Note: the PDK is modified. The flow below ran on ASAP7 with modified .lib files, in which the cells' delays, pin capacitances and power were randomly rescaled. The results are therefore not those of the original ASAP7. The other PDK files (.lef, .gds, wire RC) are unchanged.

`src/rtl/line_dec_pkg.sv`:
```
// Shared state encodings, width helper and output-polarity helpers for the line decoder.
package line_dec_pkg;

  typedef enum logic [1:0] {
    ST_IDLE   = 2'd0,
    ST_DECODE = 2'd1,
    ST_SCAN   = 2'd2
  } state_t;

  function automatic int clog2(input int value);
    int r;
    r = 0;
    for (int v = value - 1; v > 0; v = v >> 1) r++;
    return r;
  endfunction

  // Level of an asserted / idle output line for the given polarity.
  function automatic logic DEC_ACTIVE(input logic active_low);
    return ~active_low;
  endfunction

  function automatic logic DEC_INACTIVE(input logic active_low);
    return active_low;
  endfunction

endpackage

```
`src/rtl/decoder_core.sv`:
```
// Combinational SEL_W-to-2**SEL_W one-hot decoder.
// Latency: 0 cycles (pure logic).
// Backpressure: none; output follows sel continuously.
module decoder_core #(
  parameter int SEL_W = 3
) (
  input  logic [SEL_W-1:0]      sel,
  output logic [2**SEL_W-1:0]   onehot
);

  generate
    if (SEL_W == 1) begin : g_leaf
      assign onehot = {sel[0], ~sel[0]};
    end else begin : g_split
      // Upper and lower select halves are decoded separately; every output
      // line is the AND of one line from each half.
      localparam int HI_W = SEL_W / 2;
      localparam int LO_W = SEL_W - HI_W;

      logic [2**HI_W-1:0] hi_dec;
      logic [2**LO_W-1:0] lo_dec;

      decoder_core #(.SEL_W(HI_W)) u_hi (
        .sel    (sel[SEL_W-1:LO_W]),
        .onehot (hi_dec)
      );

      decoder_core #(.SEL_W(LO_W)) u_lo (
        .sel    (sel[LO_W-1:0]),
        .onehot (lo_dec)
      );

      for (genvar h = 0; h < 2**HI_W; h++) begin : g_hi
        for (genvar l = 0; l < 2**LO_W; l++) begin : g_lo
          assign onehot[h*(2**LO_W) + l] = hi_dec[h] & lo_dec[l];
        end
      end
    end
  endgenerate

endmodule

```
`src/rtl/line_decoder_seq.sv`:
```
// Registered line decoder with direct-decode and auto-stepping scan modes.
// Latency: 1 clock from any input to all outputs.
// Backpressure: none; en=0 drops to idle with all lines inactive.
module line_decoder_seq
  import line_dec_pkg::*;
#(
  parameter int SEL_W      = 3,
  parameter int SCAN_DIV   = 4,
  parameter int ACTIVE_LOW = 0
) (
  input  logic                  clk,
  input  logic                  rst,
  input  logic                  en,
  input  logic                  mode,
  input  logic                  load,
  input  logic [SEL_W-1:0]      sel,
  output logic [2**SEL_W-1:0]   d_out,
  output logic [SEL_W-1:0]      idx,
  output logic                  valid,
  output logic                  wrap
);

  localparam int   OUT_W = 2**SEL_W;
  localparam int   CNT_W = clog2(SCAN_DIV) + 1;
  localparam logic POL   = (ACTIVE_LOW != 0);
  localparam logic ACT   = DEC_ACTIVE(POL);
  localparam logic INACT = DEC_INACTIVE(POL);

  state_t             state, state_n;
  logic [CNT_W-1:0]   div_cnt, cnt_n;
  logic [SEL_W-1:0]   idx_n;
  logic               valid_n, wrap_n;
  logic [OUT_W-1:0]   onehot, d_n;

  always_ff @(posedge clk) begin
    if (rst) begin
      state   <= ST_IDLE;
      div_cnt <= '0;
      idx     <= '0;
      valid   <= 1'b0;
      wrap    <= 1'b0;
      d_out   <= {OUT_W{INACT}};
    end else begin
      state   <= state_n;
      div_cnt <= cnt_n;
      idx     <= idx_n;
      valid   <= valid_n;
      wrap    <= wrap_n;
      d_out   <= d_n;
    end
  end

  always_comb begin
    state_n = state;
    cnt_n   = div_cnt;
    idx_n   = idx;
    valid_n = valid;
    wrap_n  = 1'b0;

    if (!en) begin
      state_n = ST_IDLE;
      cnt_n   = '0;
      valid_n = 1'b0;
    end else begin
      case (state)
        ST_IDLE: begin
          if (mode) begin
            state_n = ST_SCAN;
            cnt_n   = '0;
            valid_n = 1'b1;
            if (load) idx_n = sel;
          end else if (load) begin
            state_n = ST_DECODE;
            idx_n   = sel;
            valid_n = 1'b1;
          end
        end
        ST_DECODE: begin
          valid_n = 1'b1;
          if (load) idx_n = sel;
          if (mode) begin
            state_n = ST_SCAN;
            cnt_n   = '0;
          end
        end
        ST_SCAN: begin
          valid_n = 1'b1;
          if (!mode) begin
            state_n = ST_DECODE;
            cnt_n   = '0;
            if (load) idx_n = sel;
          end else if (load) begin
            // A reload restarts the step period and suppresses any step due now.
            idx_n = sel;
            cnt_n = '0;
          end else if (div_cnt == CNT_W'(SCAN_DIV - 1)) begin
            idx_n  = idx + SEL_W'(1);
            cnt_n  = '0;
            wrap_n = (idx == SEL_W'(OUT_W - 1));
          end else begin
            cnt_n = div_cnt + CNT_W'(1);
          end
        end
        default: begin
          state_n = ST_IDLE;
          cnt_n   = '0;
          valid_n = 1'b0;
        end
      endcase
    end
  end

  decoder_core #(.SEL_W(SEL_W)) u_core (
    .sel    (idx_n),
    .onehot (onehot)
  );

  always_comb begin
    d_n = {OUT_W{INACT}};
    if (valid_n) d_n = (onehot & {OUT_W{ACT}}) | (~onehot & {OUT_W{INACT}});
  end

endmodule
```
`config.mk`:
```
export PLATFORM = asap7
export DESIGN_NAME = line_decoder_seq
export DESIGN_NICKNAME = d
export VERILOG_FILES = /design/src/rtl/line_dec_pkg.sv /design/src/rtl/decoder_core.sv /design/src/rtl/line_decoder_seq.sv
export SDC_FILE = /design/constraint.sdc
export NUM_CORES = 1
export LEC_CHECK = 0
export BUFFER_PORTS_ARGS = -buffer_cell BUFx2_ASAP7_75t_R
export CORE_MARGIN = 1
export CORE_UTILIZATION = 45
export CORNER = TC
export CTS_BUF_LIST = BUFx4_ASAP7_75t_R BUFx8_ASAP7_75t_R
export CTS_CLUSTER_SIZE = 8
export DETAILED_ROUTE_END_ITERATION = 10
export PLACE_DENSITY_LB_ADDON = 0.08
export SYNTH_ARGS = -nofsm -noshare
export SYNTH_HDL_FRONTEND = slang
export SYNTH_SLANG_ARGS = --single-unit
export TC_NLDM_LIB_FILES = /design/modified/asap7sc7p5t_AO_RVT_TT_nldm_211120.lib /design/modified/asap7sc7p5t_INVBUF_RVT_TT_nldm_220122.lib /design/modified/asap7sc7p5t_OA_RVT_TT_nldm_211120.lib /design/modified/asap7sc7p5t_SIMPLE_RVT_TT_nldm_211120.lib /design/modified/asap7sc7p5t_SEQ_RVT_TT_nldm_220123.lib
```
`constraint.sdc`:
```
# times in ps, capacitances in fF
create_clock -name clk -period 1047 [get_ports clk]
set_clock_uncertainty 5 [all_clocks]
set_input_delay 0 -clock clk [delete_from_list [all_inputs] [get_ports clk]]
set_output_delay 0 -clock clk [all_outputs]
set_load 2 [all_outputs]
```
`asap7_excerpts/config.mk`:
```
# Some lines of asap7/config.mk
# A value set with ?= is a default, which the design's own settings replace.
export DONT_USE_CELLS          = *x1p*_ASAP7* *xp*_ASAP7*
export DONT_USE_CELLS          += SDF* ICG*
export IO_PLACER_H             ?= M4
export IO_PLACER_V             ?= M5
export MIN_ROUTING_LAYER       ?= M2
export MIN_CLK_ROUTING_LAYER   ?= M4
export MAX_ROUTING_LAYER       ?= M7
```
`asap7_excerpts/tech.lef`:
```
# Some lines of asap7/lef/asap7_tech_1x_201209.lef
LAYER M1
  TYPE ROUTING ;
  DIRECTION VERTICAL ;
  PITCH 0.036 ;
  WIDTH 0.018 ;
END M1
LAYER M2
  TYPE ROUTING ;
  DIRECTION HORIZONTAL ;
  WIDTH 0.018 ;
  PITCH 0.045 0.036 ;
END M2
LAYER M3
  TYPE ROUTING ;
  DIRECTION VERTICAL ;
  PITCH 0.036 ;
  WIDTH 0.018 ;
END M3
LAYER M4
  TYPE ROUTING ;
  DIRECTION HORIZONTAL ;
  PITCH 0.048 ;
  WIDTH 0.024 ;
END M4
LAYER M5
  TYPE ROUTING ;
  DIRECTION VERTICAL ;
  PITCH 0.048 ;
  WIDTH 0.024 ;
END M5
LAYER M6
  TYPE ROUTING ;
  DIRECTION HORIZONTAL ;
  PITCH 0.064 ;
  WIDTH 0.032 ;
END M6
LAYER M7
  TYPE ROUTING ;
  DIRECTION VERTICAL ;
  PITCH 0.064 ;
  WIDTH 0.032 ;
  TYPE ROUTING ;
  DIRECTION VERTICAL ;
END M7
# Some lines of asap7/lef/asap7sc7p5t_28_R_1x_220121a.lef
SITE asap7sc7p5t
  CLASS CORE ;
  SIZE 0.054 BY 0.270 ;
END asap7sc7p5t
```
`asap7_excerpts/setRC.tcl`:
```
# Some lines of asap7/setRC.tcl
# kohm/um and fF/um, for estimates until the routed wires are extracted.
set_layer_rc -layer M2 -resistance 4.62311E-02 -capacitance 1.84542E-01
set_layer_rc -layer M3 -resistance 3.63251E-02 -capacitance 1.53955E-01
set_layer_rc -layer M4 -resistance 2.03083E-02 -capacitance 1.89434E-01
set_layer_rc -layer M5 -resistance 1.93005E-02 -capacitance 1.71593E-01
set_layer_rc -layer M6 -resistance 1.18619E-02 -capacitance 1.76146E-01
set_layer_rc -layer M7 -resistance 1.25311E-02 -capacitance 1.47030E-01
set_wire_rc -signal -resistance 3.23151E-02 -capacitance 1.73323E-01
set_wire_rc -clock -resistance 5.13971E-02 -capacitance 1.44549E-01
```
`asap7_excerpts/modified/cells.lib`:
```
/* modified .lib (not the original values) */
/* Excerpt of the modified library that the flow read. It holds, for a selection of cell families,
   the type with the most total area after synthesis. Some cells of the worst setup path after
   layout are included. Delay tables are given for some arcs of that path, cut to the rows and
   columns near its slews and loads. Of an arc's conditions, only those that set its delay on the
   path are kept. Further tables are examples, with their first few index points only. All files
   have the units and conditions of the first. Other cells, attributes and tables are omitted. */
/* /design/modified/asap7sc7p5t_AO_RVT_TT_nldm_211120.lib (modified) */
library (asap7sc7p5t_AO_RVT_TT_nldm_211120) {
  delay_model : table_lookup;
  capacitive_load_unit (1,ff);
  leakage_power_unit : "1pW";
  time_unit : "1ps";
  voltage_unit : "1V";
  input_threshold_pct_fall : 50;
  input_threshold_pct_rise : 50;
  nom_voltage : 0.7;
  output_threshold_pct_fall : 50;
  output_threshold_pct_rise : 50;
  slew_lower_threshold_pct_fall : 10;
  slew_lower_threshold_pct_rise : 10;
  slew_upper_threshold_pct_fall : 90;
  slew_upper_threshold_pct_rise : 90;
  lu_table_template (delay_template_7x7_x1) {
    variable_1 : input_net_transition;
    variable_2 : total_output_net_capacitance;
  }
  cell (AO22x1_ASAP7_75t_R) {
    area : 0.13122;
    leakage_power () {
      value : 92.127;
    }
    pin (Y) {
      direction : output;
      function : "(A1 * A2) + (B1 * B2)";
      max_capacitance : 46.08;
    }
    pin (A1) {
      direction : input;
      capacitance : 0.44421;
    }
    pin (A2) {
      direction : input;
      capacitance : 0.486205;
    }
    pin (B1) {
      direction : input;
      capacitance : 0.472349;
    }
    pin (B2) {
      direction : input;
      capacitance : 0.503896;
    }
  }
  cell (AOI211x1_ASAP7_75t_R) {
    area : 0.17496;
    pin (Y) {
      direction : output;
      function : "(!A1 * !B * !C) + (!A2 * !B * !C)";
      max_capacitance : 46.08;
      timing () {
        related_pin : "A2";
        timing_sense : negative_unate;
        timing_type : combinational;
        cell_fall (delay_template_7x7_x1) {
          index_1 ("40, 80");
          index_2 ("0.72, 1.44, 2.88");
          values ( \
            "33.7472, 40.6624, 51.9954", \
            "44.9219, 53.6741, 67.9778" \
          );
        }
      }
    }
    pin (A1) {
      direction : input;
      capacitance : 0.977409;
    }
    pin (A2) {
      direction : input;
      capacitance : 1.07702;
    }
    pin (B) {
      direction : input;
      capacitance : 1.048;
    }
    pin (C) {
      direction : input;
      capacitance : 1.14739;
    }
  }
}
/* /design/modified/asap7sc7p5t_INVBUF_RVT_TT_nldm_220122.lib (modified) */
library (asap7sc7p5t_INVBUF_RVT_TT_nldm_211120) {
  lu_table_template (delay_template_7x7_x1) {
    variable_1 : input_net_transition;
    variable_2 : total_output_net_capacitance;
  }
  power_lut_template (power_template_7x7_x1) {
    variable_1 : input_transition_time;
    variable_2 : total_output_net_capacitance;
  }
  cell (BUFx2_ASAP7_75t_R) {
    area : 0.0729;
    pin (Y) {
      direction : output;
      function : "A";
      max_capacitance : 92.16;
      timing () {
        related_pin : "A";
        timing_sense : positive_unate;
        timing_type : combinational;
        cell_rise (delay_template_7x7_x1) {
          index_1 ("10, 20, 40, 80");
          index_2 ("1.44, 2.88, 5.76");
          values ( \
            "31.248, 36.6684, 46.8285", \
            "36.6427, 42.0998, 52.0329", \
            "45.588, 51.216, 61.2528", \
            "57.7096, 63.5052, 73.6148" \
          );
        }
      }
    }
    pin (A) {
      direction : input;
      capacitance : 0.715934;
    }
  }
  cell (BUFx6f_ASAP7_75t_R) {
    area : 0.1458;
    leakage_power () {
      value : 278.305;
    }
    pin (Y) {
      direction : output;
      function : "A";
      max_capacitance : 184.32;
    }
    pin (A) {
      direction : input;
      capacitance : 1.61185;
    }
  }
  cell (INVx1_ASAP7_75t_R) {
    area : 0.04374;
    leakage_power () {
      value : 47.5777;
    }
    pin (Y) {
      direction : output;
      function : "!A";
      max_capacitance : 46.08;
      internal_power () {
        related_pin : "A";
        rise_power (power_template_7x7_x1) {
          index_1 ("5, 10, 20");
          index_2 ("0.72, 1.44, 2.88");
          values ( \
            "0.173854, 0.178403, 0.181476", \
            "0.166219, 0.17051, 0.171825", \
            "0.163542, 0.166255, 0.171647" \
          );
        }
      }
    }
    pin (A) {
      direction : input;
      capacitance : 0.787309;
    }
  }
  cell (INVx4_ASAP7_75t_R) {
    area : 0.08748;
    pin (Y) {
      direction : output;
      function : "!A";
      max_capacitance : 184.32;
      timing () {
        related_pin : "A";
        timing_sense : negative_unate;
        timing_type : combinational;
        cell_rise (delay_template_7x7_x1) {
          index_1 ("160, 320");
          index_2 ("2.88, 5.76");
          values ( \
            "47.5062, 65.0909", \
            "64.6084, 88.6526" \
          );
        }
      }
    }
    pin (A) {
      direction : input;
      capacitance : 2.96729;
    }
  }
}
/* /design/modified/asap7sc7p5t_OA_RVT_TT_nldm_211120.lib (modified) */
library (asap7sc7p5t_OA_RVT_TT_nldm_211120) {
  lu_table_template (delay_template_7x7_x1) {
    variable_1 : input_net_transition;
    variable_2 : total_output_net_capacitance;
  }
  cell (OA21x2_ASAP7_75t_R) {
    area : 0.10206;
    leakage_power () {
      value : 167.153;
    }
    pin (Y) {
      direction : output;
      function : "(A1 * B) + (A2 * B)";
      max_capacitance : 92.16;
    }
    pin (A1) {
      direction : input;
      capacitance : 0.682261;
    }
    pin (A2) {
      direction : input;
      capacitance : 0.719416;
    }
    pin (B) {
      direction : input;
      capacitance : 0.704364;
    }
  }
  cell (OAI22x1_ASAP7_75t_R) {
    area : 0.1458;
    pin (Y) {
      direction : output;
      function : "(!A1 * !A2) + (!B1 * !B2)";
      max_capacitance : 46.08;
      timing () {
        related_pin : "B2";
        timing_sense : negative_unate;
        timing_type : combinational;
        when : "(A1 * A2 * !B1)";
        cell_rise (delay_template_7x7_x1) {
          index_1 ("20, 40, 80, 160");
          index_2 ("0.72, 1.44, 2.88");
          values ( \
            "18.263, 21.3999, 27.4765", \
            "23.7696, 27.7932, 34.749", \
            "31.3794, 36.6375, 45.9031", \
            "41.5665, 48.8114, 60.915" \
          );
        }
      }
    }
    pin (A1) {
      direction : input;
      capacitance : 1.31643;
    }
    pin (A2) {
      direction : input;
      capacitance : 1.48609;
    }
    pin (B1) {
      direction : input;
      capacitance : 1.20386;
    }
    pin (B2) {
      direction : input;
      capacitance : 1.3798;
    }
  }
}
/* /design/modified/asap7sc7p5t_SIMPLE_RVT_TT_nldm_211120.lib (modified) */
library (asap7sc7p5t_SIMPLE_RVT_TT_nldm_211120) {
  lu_table_template (delay_template_7x7_x1) {
    variable_1 : input_net_transition;
    variable_2 : total_output_net_capacitance;
  }
  power_lut_template (power_template_7x7_x1) {
    variable_1 : input_transition_time;
    variable_2 : total_output_net_capacitance;
  }
  cell (AND3x1_ASAP7_75t_R) {
    area : 0.08748;
    leakage_power () {
      value : 70.532;
    }
    pin (Y) {
      direction : output;
      function : "(A * B * C)";
      max_capacitance : 46.08;
      internal_power () {
        related_pin : "C";
        rise_power (power_template_7x7_x1) {
          index_1 ("5, 10");
          index_2 ("0.72, 1.44");
          values ( \
            "0.103842, 0.108372", \
            "0.100427, 0.104749" \
          );
        }
      }
    }
    pin (A) {
      direction : input;
      capacitance : 0.53078;
    }
    pin (B) {
      direction : input;
      capacitance : 0.497714;
    }
    pin (C) {
      direction : input;
      capacitance : 0.497061;
    }
  }
  cell (AND4x2_ASAP7_75t_R) {
    area : 0.11664;
    pin (Y) {
      direction : output;
      function : "(A * B * C * D)";
      max_capacitance : 92.16;
      timing () {
        related_pin : "D";
        timing_sense : positive_unate;
        timing_type : combinational;
        cell_rise (delay_template_7x7_x1) {
          index_1 ("20, 40");
          index_2 ("1.44, 2.88");
          values ( \
            "68.6945, 77.1782", \
            "73.6107, 82.0978" \
          );
        }
      }
    }
    pin (A) {
      direction : input;
      capacitance : 0.534692;
    }
    pin (B) {
      direction : input;
      capacitance : 0.496039;
    }
    pin (C) {
      direction : input;
      capacitance : 0.493815;
    }
    pin (D) {
      direction : input;
      capacitance : 0.509234;
    }
  }
  cell (AND5x2_ASAP7_75t_R) {
    area : 0.2916;
    pin (Y) {
      direction : output;
      function : "(A * B * C * D * E)";
      max_capacitance : 368.64;
      timing () {
        related_pin : "B";
        timing_sense : positive_unate;
        timing_type : combinational;
        cell_rise (delay_template_7x7_x1) {
          index_1 ("40, 80");
          index_2 ("5.76, 11.52, 23.04");
          values ( \
            "94.9797, 118.574, 161.128", \
            "107.855, 131.768, 174.689" \
          );
        }
      }
    }
    pin (A) {
      direction : input;
      capacitance : 0.897674;
    }
    pin (B) {
      direction : input;
      capacitance : 0.854074;
    }
    pin (C) {
      direction : input;
      capacitance : 0.880036;
    }
    pin (D) {
      direction : input;
      capacitance : 0.852856;
    }
    pin (E) {
      direction : input;
      capacitance : 0.841441;
    }
  }
  cell (NAND2x2_ASAP7_75t_R) {
    area : 0.1458;
    leakage_power () {
      value : 105.833;
    }
    pin (Y) {
      direction : output;
      function : "(!A) + (!B)";
      max_capacitance : 92.16;
      timing () {
        related_pin : "A";
        timing_sense : negative_unate;
        timing_type : combinational;
        cell_rise (delay_template_7x7_x1) {
          index_1 ("5, 10, 20");
          index_2 ("1.44, 2.88, 5.76");
          values ( \
            "19.7914, 25.6207, 36.5942", \
            "23.0429, 28.7927, 40.1088", \
            "30.0405, 35.8848, 47.1089" \
          );
        }
      }
    }
    pin (A) {
      direction : input;
      capacitance : 1.96049;
    }
    pin (B) {
      direction : input;
      capacitance : 2.08031;
    }
  }
  cell (NOR2x1_ASAP7_75t_R) {
    area : 0.08748;
    leakage_power () {
      value : 51.6996;
    }
    pin (Y) {
      direction : output;
      function : "(!A * !B)";
      max_capacitance : 46.08;
      timing () {
        related_pin : "A";
        timing_sense : negative_unate;
        timing_type : combinational;
        cell_rise (delay_template_7x7_x1) {
          index_1 ("5, 10");
          index_2 ("0.72, 1.44");
          values ( \
            "14.0542, 18.3027", \
            "16.3311, 20.6131" \
          );
        }
      }
    }
    pin (A) {
      direction : input;
      capacitance : 1.06144;
    }
    pin (B) {
      direction : input;
      capacitance : 1.07821;
    }
  }
  cell (OR5x1_ASAP7_75t_R) {
    area : 0.11664;
    leakage_power () {
      value : 43.7886;
    }
    pin (Y) {
      direction : output;
      function : "(A) + (B) + (C) + (D) + (E)";
      max_capacitance : 46.08;
      timing () {
        related_pin : "A";
        timing_sense : positive_unate;
        timing_type : combinational;
        cell_rise (delay_template_7x7_x1) {
          index_1 ("5, 10");
          index_2 ("0.72, 1.44, 2.88");
          values ( \
            "24.1503, 28.8759, 37.5547", \
            "26.6784, 31.3666, 40.0199" \
          );
        }
      }
    }
    pin (A) {
      direction : input;
      capacitance : 0.630326;
    }
    pin (B) {
      direction : input;
      capacitance : 0.572994;
    }
    pin (C) {
      direction : input;
      capacitance : 0.570967;
    }
    pin (D) {
      direction : input;
      capacitance : 0.571736;
    }
    pin (E) {
      direction : input;
      capacitance : 0.617252;
    }
  }
  cell (XOR2x2_ASAP7_75t_R) {
    area : 0.16038;
    leakage_power () {
      value : 150.756;
    }
    pin (Y) {
      direction : output;
      function : "(A * !B) + (!A * B)";
      max_capacitance : 92.16;
      timing () {
        related_pin : "A";
        timing_sense : positive_unate;
        timing_type : combinational;
        when : "!B";
        cell_rise (delay_template_7x7_x1) {
          index_1 ("5, 10");
          index_2 ("1.44, 2.88");
          values ( \
            "24.8611, 29.0774", \
            "26.163, 30.3765" \
          );
        }
      }
    }
    pin (A) {
      direction : input;
      capacitance : 0.90242;
    }
    pin (B) {
      direction : input;
      capacitance : 0.95259;
    }
  }
}
/* /design/modified/asap7sc7p5t_SEQ_RVT_TT_nldm_220123.lib (modified) */
library (asap7sc7p5t_SEQ_RVT_TT_nldm_220123) {
  lu_table_template (delay_template_7x7) {
    variable_1 : input_net_transition;
    variable_2 : total_output_net_capacitance;
  }
  power_lut_template (passive_power_template_7x1) {
    variable_1 : input_transition_time;
  }
  cell (DFFHQNx1_ASAP7_75t_R) {
    area : 0.2916;
    leakage_power () {
      value : 149.329;
    }
    pin (QN) {
      direction : output;
      function : "IQN";
      max_capacitance : 46.08;
      timing () {
        related_pin : "CLK";
        timing_sense : non_unate;
        timing_type : rising_edge;
        cell_fall (delay_template_7x7) {
          index_1 ("20, 40");
          index_2 ("2.88, 5.76, 11.52");
          values ( \
            "117.676, 140.547, 178.513", \
            "128.031, 150.906, 188.9" \
          );
        }
      }
    }
    pin (CLK) {
      direction : input;
      capacitance : 0.479483;
      internal_power () {
        when : "(!D * !QN)";
        fall_power (passive_power_template_7x1) {
          index_1 ("5, 10");
          values ( \
            "0.694343, 0.69019" \
          );
        }
      }
    }
    pin (D) {
      direction : input;
      capacitance : 0.56441;
    }
    ff (IQN,IQNN) {
      clocked_on : "CLK";
      next_state : "!D";
    }
  }
}
```
# results with the modified .lib
After elaboration in Yosys (flattened, before gate mapping)
Index checks and enable logic that the tools add are counted.
{"block": "totals", "register_bits": 18, "in_bits": 8, "out_inout_bits": 13, "wordCells": 63}
{"block": "op_classes", "addsub": 2, "n_eq_ne": 8, "muxes": 20, "bitwise_logic": 20, "reduce_logical": 7}
{"operator": "two-way mux 3 bit", "count": 9}
{"operator": "bitwise AND 1 bit", "count": 12}
{"operator": "one-hot mux 3 bit (2 select lines)", "count": 2}
{"operator": "two-way mux 2 bit", "count": 4}
{"operator": "NOT 1 bit", "count": 8}
{"operator": "OR reduction 2 bit", "count": 4}
{"operator": "adder 3 x 1 -> 3 bit (second input constant)", "count": 2}
{"operator": "one-hot mux 2 bit (3 select lines)", "count": 1}
{"operator": "OR reduction 6 bit", "count": 1}
{"operator": "!= test 2 bit (second input constant)", "count": 2}
{"operator": "== test 3 x 2 -> 1 bit (second input constant)", "count": 1}
{"operator": "== test 3 bit (second input constant)", "count": 1}
{"operator": "two-way mux 1 bit", "count": 3}
{"operator": "!= test 3 bit (second input constant)", "count": 1}
{"operator": "AND reduction 3 bit", "count": 1}
{"operator": "== test 2 x 1 -> 1 bit (second input constant)", "count": 1}
{"operator": "== test 2 bit (second input constant)", "count": 1}
{"operator": "logical NOT 2 bit", "count": 1}
{"operator": "!= test 2 x 1 -> 1 bit (second input constant)", "count": 1}
{"operator": "one-hot mux 1 bit (2 select lines)", "count": 1}

Logic depth before layout (Yosys ltp)
{"block": "logic_depth", "word_depth": 9, "mapped_depth": 7, "depth_no_buf": 5}

Modules after synthesis
From an unflattened synthesis, not the netlist that was laid out.
{"block": "unflattened", "hier_cells": 119, "hier_area_um2": 14.813}
{"module": "line_decoder_seq", "n_inst": 1, "cells_per_inst": 101, "area_per_inst_um2": 13.137, "seq_area_each_um2": 5.249}
{"module": "decoder_core (u_core)", "n_inst": 1, "cells_per_inst": 8, "area_per_inst_um2": 0.700, "seq_area_each_um2": 0.000}
{"module": "decoder_core (u_core.g_split.u_lo)", "n_inst": 1, "cells_per_inst": 4, "area_per_inst_um2": 0.583, "seq_area_each_um2": 0.000}
{"module": "decoder_core (u_core.g_split.u_hi ...)", "n_inst": 3, "cells_per_inst": 2, "area_per_inst_um2": 0.131, "seq_area_each_um2": 0.000}

Worst setup path after synthesis
Ideal clock, no wire load.
{"block": "synth_timing", "path_kind": "reg-to-reg", "start": "reg state[0]", "end": "reg d_out[2]", "setup_time_ps": 37.7, "arrival_ps": 420.4, "t_required_ps": 1004.3, "path_slack_ps": 584.0, "path_stages_with_launch": 7, "n_path_buf": 1, "synth_period_minus_slack_ps": 463.0, "path_cell_list": "DFFHQNx1 > OA21x2 > BUFx6f > AND2x4 > AO221x2 > NAND2x2 > AND4x2"}
{"block": "synth_via", "elab_chain_cells": 7, "elab_cells_between_ends": 15, "cone_classes": "eq/ne: 2; mux: 4; bitwise: 5; reduce/logical: 4"}
{"item": "start, declared", "line_no": "line_decoder_seq.sv:29", "rtl": "state_t state, state_n;"}
{"item": "start signal, assigned", "line_no": "line_decoder_seq.sv:44", "rtl": "state <= state_n;"}
{"item": "== test 2 x 1 -> 1 bit or logical NOT 2 bit (tied branches)", "line_no": "line_decoder_seq.sv:65", "rtl": "case (state)"}
{"item": "OR reduction 2 bit (no source line)"}
{"item": "one-hot mux 3 bit (2 select lines)", "line_no": "line_decoder_seq.sv:65"}
{"item": "two-way mux 3 bit", "line_no": "line_decoder_seq.sv:60", "rtl": "if (!en) begin"}
{"item": "NOT 1 bit", "line_no": "decoder_core.sv:13", "rtl": "assign onehot = {sel[0], ~sel[0]};"}
{"item": "bitwise AND 1 bit (2 in a row)", "line_no": "decoder_core.sv:35", "rtl": "assign onehot[h*(2**LO_W) + l] = hi_dec[h] & lo_dec[l];"}
{"item": "end signal, assigned", "line_no": "line_decoder_seq.sv:42", "rtl": "d_out <= {OUT_W{INACT}};"}
{"item": "end signal, assigned", "line_no": "line_decoder_seq.sv:49", "rtl": "d_out <= d_n;"}
{"item": "end, declared", "line_no": "line_decoder_seq.sv:17", "rtl": "output logic [2**SEL_W-1:0] d_out,"}
Parallel ways exist; a longest one is shown, timed or not.
A chain may end at the register's enable or synchronous reset.

Worst setup path after layout
{"block": "layout_timing", "start": "reg state[1]", "end": "reg d_out[3]"}
{"block": "layout_via", "elab_chain_cells": 6, "elab_cells_between_ends": 14, "cone_classes": "eq/ne: 2; mux: 4; bitwise: 4; reduce/logical: 4"}
{"item": "== test 2 x 1 -> 1 bit (tied with other cells)", "line_no": "line_decoder_seq.sv:65"}
{"item": "OR reduction 2 bit (no source line)"}
{"item": "one-hot mux 3 bit (2 select lines) or one-hot mux 1 bit (2 select lines) (tied branches)", "line_no": "line_decoder_seq.sv:65"}
{"item": "two-way mux 3 bit or two-way mux 1 bit (tied branches)", "line_no": "line_decoder_seq.sv:60"}
{"item": "bitwise AND 1 bit (tied with other cells)", "line_no": "decoder_core.sv:35"}
{"item": "bitwise AND 1 bit or OR reduction 2 bit (tied branches)"}
Parallel ways exist; a longest one is shown, timed or not.

Cells and area after synthesis, for the excerpt's cell types
{"lib_cell": "DFFHQNx1", "count": 18, "total_area_um2": 5.249}
{"lib_cell": "INVx1", "count": 22, "total_area_um2": 0.962}
{"lib_cell": "AND3x1", "count": 10, "total_area_um2": 0.875}
{"lib_cell": "OA21x2", "count": 5, "total_area_um2": 0.510}
{"lib_cell": "AND5x2", "count": 1, "total_area_um2": 0.292}
{"lib_cell": "BUFx6f", "count": 2, "total_area_um2": 0.292}
{"lib_cell": "OAI22x1", "count": 2, "total_area_um2": 0.292}
{"lib_cell": "AO22x1", "count": 2, "total_area_um2": 0.262}
{"lib_cell": "NOR2x1", "count": 3, "total_area_um2": 0.262}
{"lib_cell": "AND4x2", "count": 2, "total_area_um2": 0.233}
{"lib_cell": "OR5x1", "count": 2, "total_area_um2": 0.233}
{"lib_cell": "AOI211x1", "count": 1, "total_area_um2": 0.175}
{"lib_cell": "XOR2x2", "count": 1, "total_area_um2": 0.160}
{"lib_cell": "NAND2x2", "count": 1, "total_area_um2": 0.146}
{"lib_cell": "INVx4", "count": 1, "total_area_um2": 0.087}
{"lib_cell": "BUFx2", "count": 1, "total_area_um2": 0.073}
{"lib_cell": "types not in the excerpt (13)", "count": 23, "total_area_um2": 2.464}
{"lib_cell": "all cells", "count": 97, "total_area_um2": 12.568}

Worst setup path after layout, arc by arc
Loads are pin plus wire capacitance. Wire resistance can move a delay away from a plain table lookup.
{"block": "layout_path_start", "path_kind": "reg-to-reg", "launch_clk_at_ps": 87.5}
{"lib_cell": "DFFHQNx1", "arc": "CLK -> QN", "edges": "rise -> fall", "wire_delay_in_ps": 0.0, "input_transition_ps": 32.7, "fanout": 10, "load_cap_fF": 10.54, "arc_delay_ps": 178.1}
{"lib_cell": "INVx4", "arc": "A -> Y", "edges": "fall -> rise", "wire_delay_in_ps": 1.1, "input_transition_ps": 162.5, "fanout": 4, "load_cap_fF": 2.83, "arc_delay_ps": 47.4}
{"lib_cell": "AND5x2", "arc": "B -> Y", "edges": "rise -> rise", "wire_delay_in_ps": 0.1, "input_transition_ps": 58.1, "fanout": 4, "load_cap_fF": 3.71, "arc_delay_ps": 92.2}
{"lib_cell": "AOI211x1", "arc": "A2 -> Y", "edges": "rise -> fall", "wire_delay_in_ps": 0.3, "input_transition_ps": 50.3, "fanout": 2, "load_cap_fF": 2.37, "arc_delay_ps": 51.8}
{"lib_cell": "OAI22x1", "arc": "B2 -> Y", "edges": "fall -> rise", "wire_delay_in_ps": 0.2, "input_transition_ps": 64.8, "fanout": 1, "load_cap_fF": 0.87, "arc_delay_ps": 29.5}
{"lib_cell": "BUFx2", "arc": "A -> Y", "edges": "rise -> rise", "wire_delay_in_ps": 0.0, "input_transition_ps": 34.9, "fanout": 5, "load_cap_fF": 3.04, "arc_delay_ps": 49.3}
{"lib_cell": "AND4x2", "arc": "D -> Y", "edges": "rise -> rise", "wire_delay_in_ps": 0.4, "input_transition_ps": 30.0, "fanout": 1, "load_cap_fF": 0.74, "arc_delay_ps": 67.0}
{"block": "layout_path_end", "arrival_ps": 605.0, "t_required_ps": 1106.6, "path_slack_ps": 501.6}

# results with the modified .lib
==> flow_summary.yaml <==
global_route:
  grt_pass1_vias: 878
  grt_pass1_wl_um: 380
  grt_max_degree: 11
  grt_overflow: 0
  grt.total_usage_pct: 5.63
clock_tree:
  cts_sinks: 18
  cts_buffers: 3
  clkTransAtPathRegs_ps: 34
  htreeDepth: 1
  cts_root_buffer: "BUFx4"
  clock_latency_ps: 88
  cts_tree: "built"
  cts_setup_buffers: 0
  clockBufferDepth: 2
synthesis:
  synth.top_cell.area_share_pct: 41.8
  ys.flop_type: "DFFHQNx1"
  ys_top_cells_by_count: "INVx1 (22), DFFHQNx1 (18), AND3x1 (10)"
  async_flop_share_pct: 0
  yosysWarnings: 1
  yosysTopAreaCell: "DFFHQNx1"
  syn_area_um2: 12.6
  syn_inst: 97
  synth_seq_area_share_pct: 41.8
  synth_seq_cells: 18
  syn_area_per_cell_um2: 0.130
  synth.distinct_cells: 29
  synth.area.top_cells: "DFFHQNx1 (42%), INVx1 (7.7%), AND3x1 (7.0%)"
  synthesis.nets: 105
  yosysMostFrequentCell: "INVx1"
worst_setup_path:
  path_class: "reg -> reg"
  end_kind: "flip-flop"
  rrSetupSlack_ps: 502
  path_cells: "INVx4 > AND5x2 > AOI211x1 > OAI22x1 > BUFx2 > AND4x2"
  cp-start-kind: "flip-flop"
  arrival_ps: 605
  crit_slowest_cell: "DFFHQNx1"
  rr_endpoint: "d_out[3]$_SDFF_PP0_"
  critPathMaxFanout: 10
  slowest_delay_ps: 178
  r2r-start: "state[1]$_SDFFE_PP0P_"
  r2r.worst_path.cells: 6
  cp.required_ps: 1107
timing:
  clock.fmax_mhz: 1830
  min_period_ps: 545
  rsz0062_at_grt: "no"
  maxSlewViolCount: 0
  slew_headroom_pct: 39.5
  hold_ws_ps: 2.77
  tns_ps: 0
  tightestPinTransition_ps: 194
  period_share_pct: 52.1
  hold_violations: 0
  setup_viol: 0
routing:
  wl_per_cell_um: 1.31
  wl_um: 220
  wl_m2_um: 88
  dr_wl_m4_um: 24
  dr_wl_m3_um: 98
  postRouteAntennaNets: 0
  firstDrtPassIters: 3
  avgViaCountPerCell: 5.53
  vias: 929
  drtIter0Drc: 29
  drcViolationCount: 0
final_layout:
  seqCellArea_um2: 5.25
  multi_input_area_um2: 5.90
  drive_gt1_share_pct: 43.8
  nFillCells: 152
  syn2layout_area_growth_pct: 27.3
  fin_nets: 139
  diodes: 0
floorplanning:
  die_y_um: 7.28
  die_x_um: 7.28
  core_um2: 26.9
  start_util_pct: 46.8
  io_pins: 21
  dieArea_um2: 53.1
  rows: 19
worst_hold_path:
  min-delay-start: "sel[2]"
  whs_path_depth: 5
  holdPathEnd: "d_out[0]$_SDFF_PP0_"
  hold_path_class: "in -> reg"
placed_design:
  routabilityCongestion: 0.475
  io_buffers: 20
  dpl.hpwl_um: 165
pwr:
  p_leak_nw: 9.59
  internal-power_mw: 0.0353
  sw_frac_of_total_pct: 23.2
  pwr-share-seq_pct: 56.6
  p_comb_share_pct: 16.5
  ir_worst_vdd_mv: 1.20
  switchingPower_mw: 0.0107
  power_frac_clock_pct: 26.9
  cellPowerDensity_nw_per_um2: 2880
outcome:
  status: "finished, final reports clean"
run:
  cap_violations: 0
## cells by family (layout without fill, tap and decap cells)
family	after synthesis	after routing	synth area share, %
flip-flops	18	18	41.8
AO/OA/AOI/OAI	18	18	17.6
buffers and inverters	26	59	11.3
AND/OR/NAND/NOR	34	34	28.1
XOR/XNOR	1	1	1.28
## layout by cell type, fill, tap and decap left out, types with 2 or more instances in the layout
cell type	synthesis	routed
AND2x2	5	5
AO22x1	2	2
AND3x2	2	2
AND3x1	10	10
INVx1	22	23
DFFHQNx1	18	18
AND5x1	2	2
OAI22x1	2	2
OAI21x1	4	4
AND4x2	2	2
OR3x1	2	2
BUFx2	1	32
BUFx4	0	3
OR5x1	2	2
OA21x2	5	5
NOR2x1	3	3
## repair_timing
item,4_1_cts,5_1_grt
hold buffers,12,0
hold endpoints to repair,14,0
resized for setup,0,0
## final cells by class
cell class | instances | area share, %
Multi-Input combinational cell | 53 | 36.9
Sequential cell | 18 | 32.8
Timing Repair Buffer | 32 | 14.6
Tap cell | 38 | 6.93
Inverter | 23 | 6.56
Clock buffer | 3 | 1.91
Clock inverter | 1 | 0.273
## per-layer routing
metal	track usage, %	up-vias	share of wire (%)
M1	-	394	-
M2	12.9	482	40
M3	10.3	44	45
M4	2.92	9	11
M5	1.66	0	3.2
M6	0	0	0
M7	0	-	0
## worst max-delay path by stage
stage	startpoint	end	slack, ps	cells past startpoint
after floorplan	state[0]$_SDFFE_PP0P_	d_out[2]$_SDFF_PP0_	584	6
after global placement	state[1]$_SDFFE_PP0P_	d_out[6]$_SDFF_PP0_	536	5
after detailed placement	state[1]$_SDFFE_PP0P_	d_out[6]$_SDFF_PP0_	528	5
after CTS	state[1]$_SDFFE_PP0P_	d_out[3]$_SDFF_PP0_	505	6
after global routing	state[1]$_SDFFE_PP0P_	d_out[3]$_SDFF_PP0_	488	6
final	state[1]$_SDFFE_PP0P_	d_out[3]$_SDFF_PP0_	502	6
## critical path: cells and delay by family, from the launching register on
| family | cells | cell delay [ps] |
|---|---|---|
| DFF | 1 | 178 |
| buffers and inverters | 2 | 97 |
| and+or+nand+nor | 2 | 159 |
| AOI/OAI and AO/OA | 2 | 81 |
## flip-flops by register name, indices dropped and copies added (netlist names)
register	cells
idx	3
state	2
valid	1
d_out	8
div_cnt	3
wrap	1
## stage by stage
stage,util (%),std cells,total power [mW],worst slack (ps),cell area [um^2]
global placement,55.0,152,0.0337,536,14.8
global route,59.5,168,0.0474,488,16.0
detailed placement,55.0,152,0.0337,528,14.8
CTS,59.5,168,0.0463,505,16.0
floorplan,-,97,0.0322,584,12.6
finish,59.5,168,0.0460,502,16.0
## power by group through the flow
stage                     sequential, mW  clock (mW)  combinational, mW
final                             0.0260      0.0124            0.00759
after global routing              0.0261      0.0133            0.00794
after CTS                         0.0260      0.0127            0.00761
after detailed placement          0.0272           0            0.00655
after global placement            0.0271           0            0.00654
after floorplan                   0.0270           0            0.00524
No activity file was read; power rests on OpenSTA's default activity.
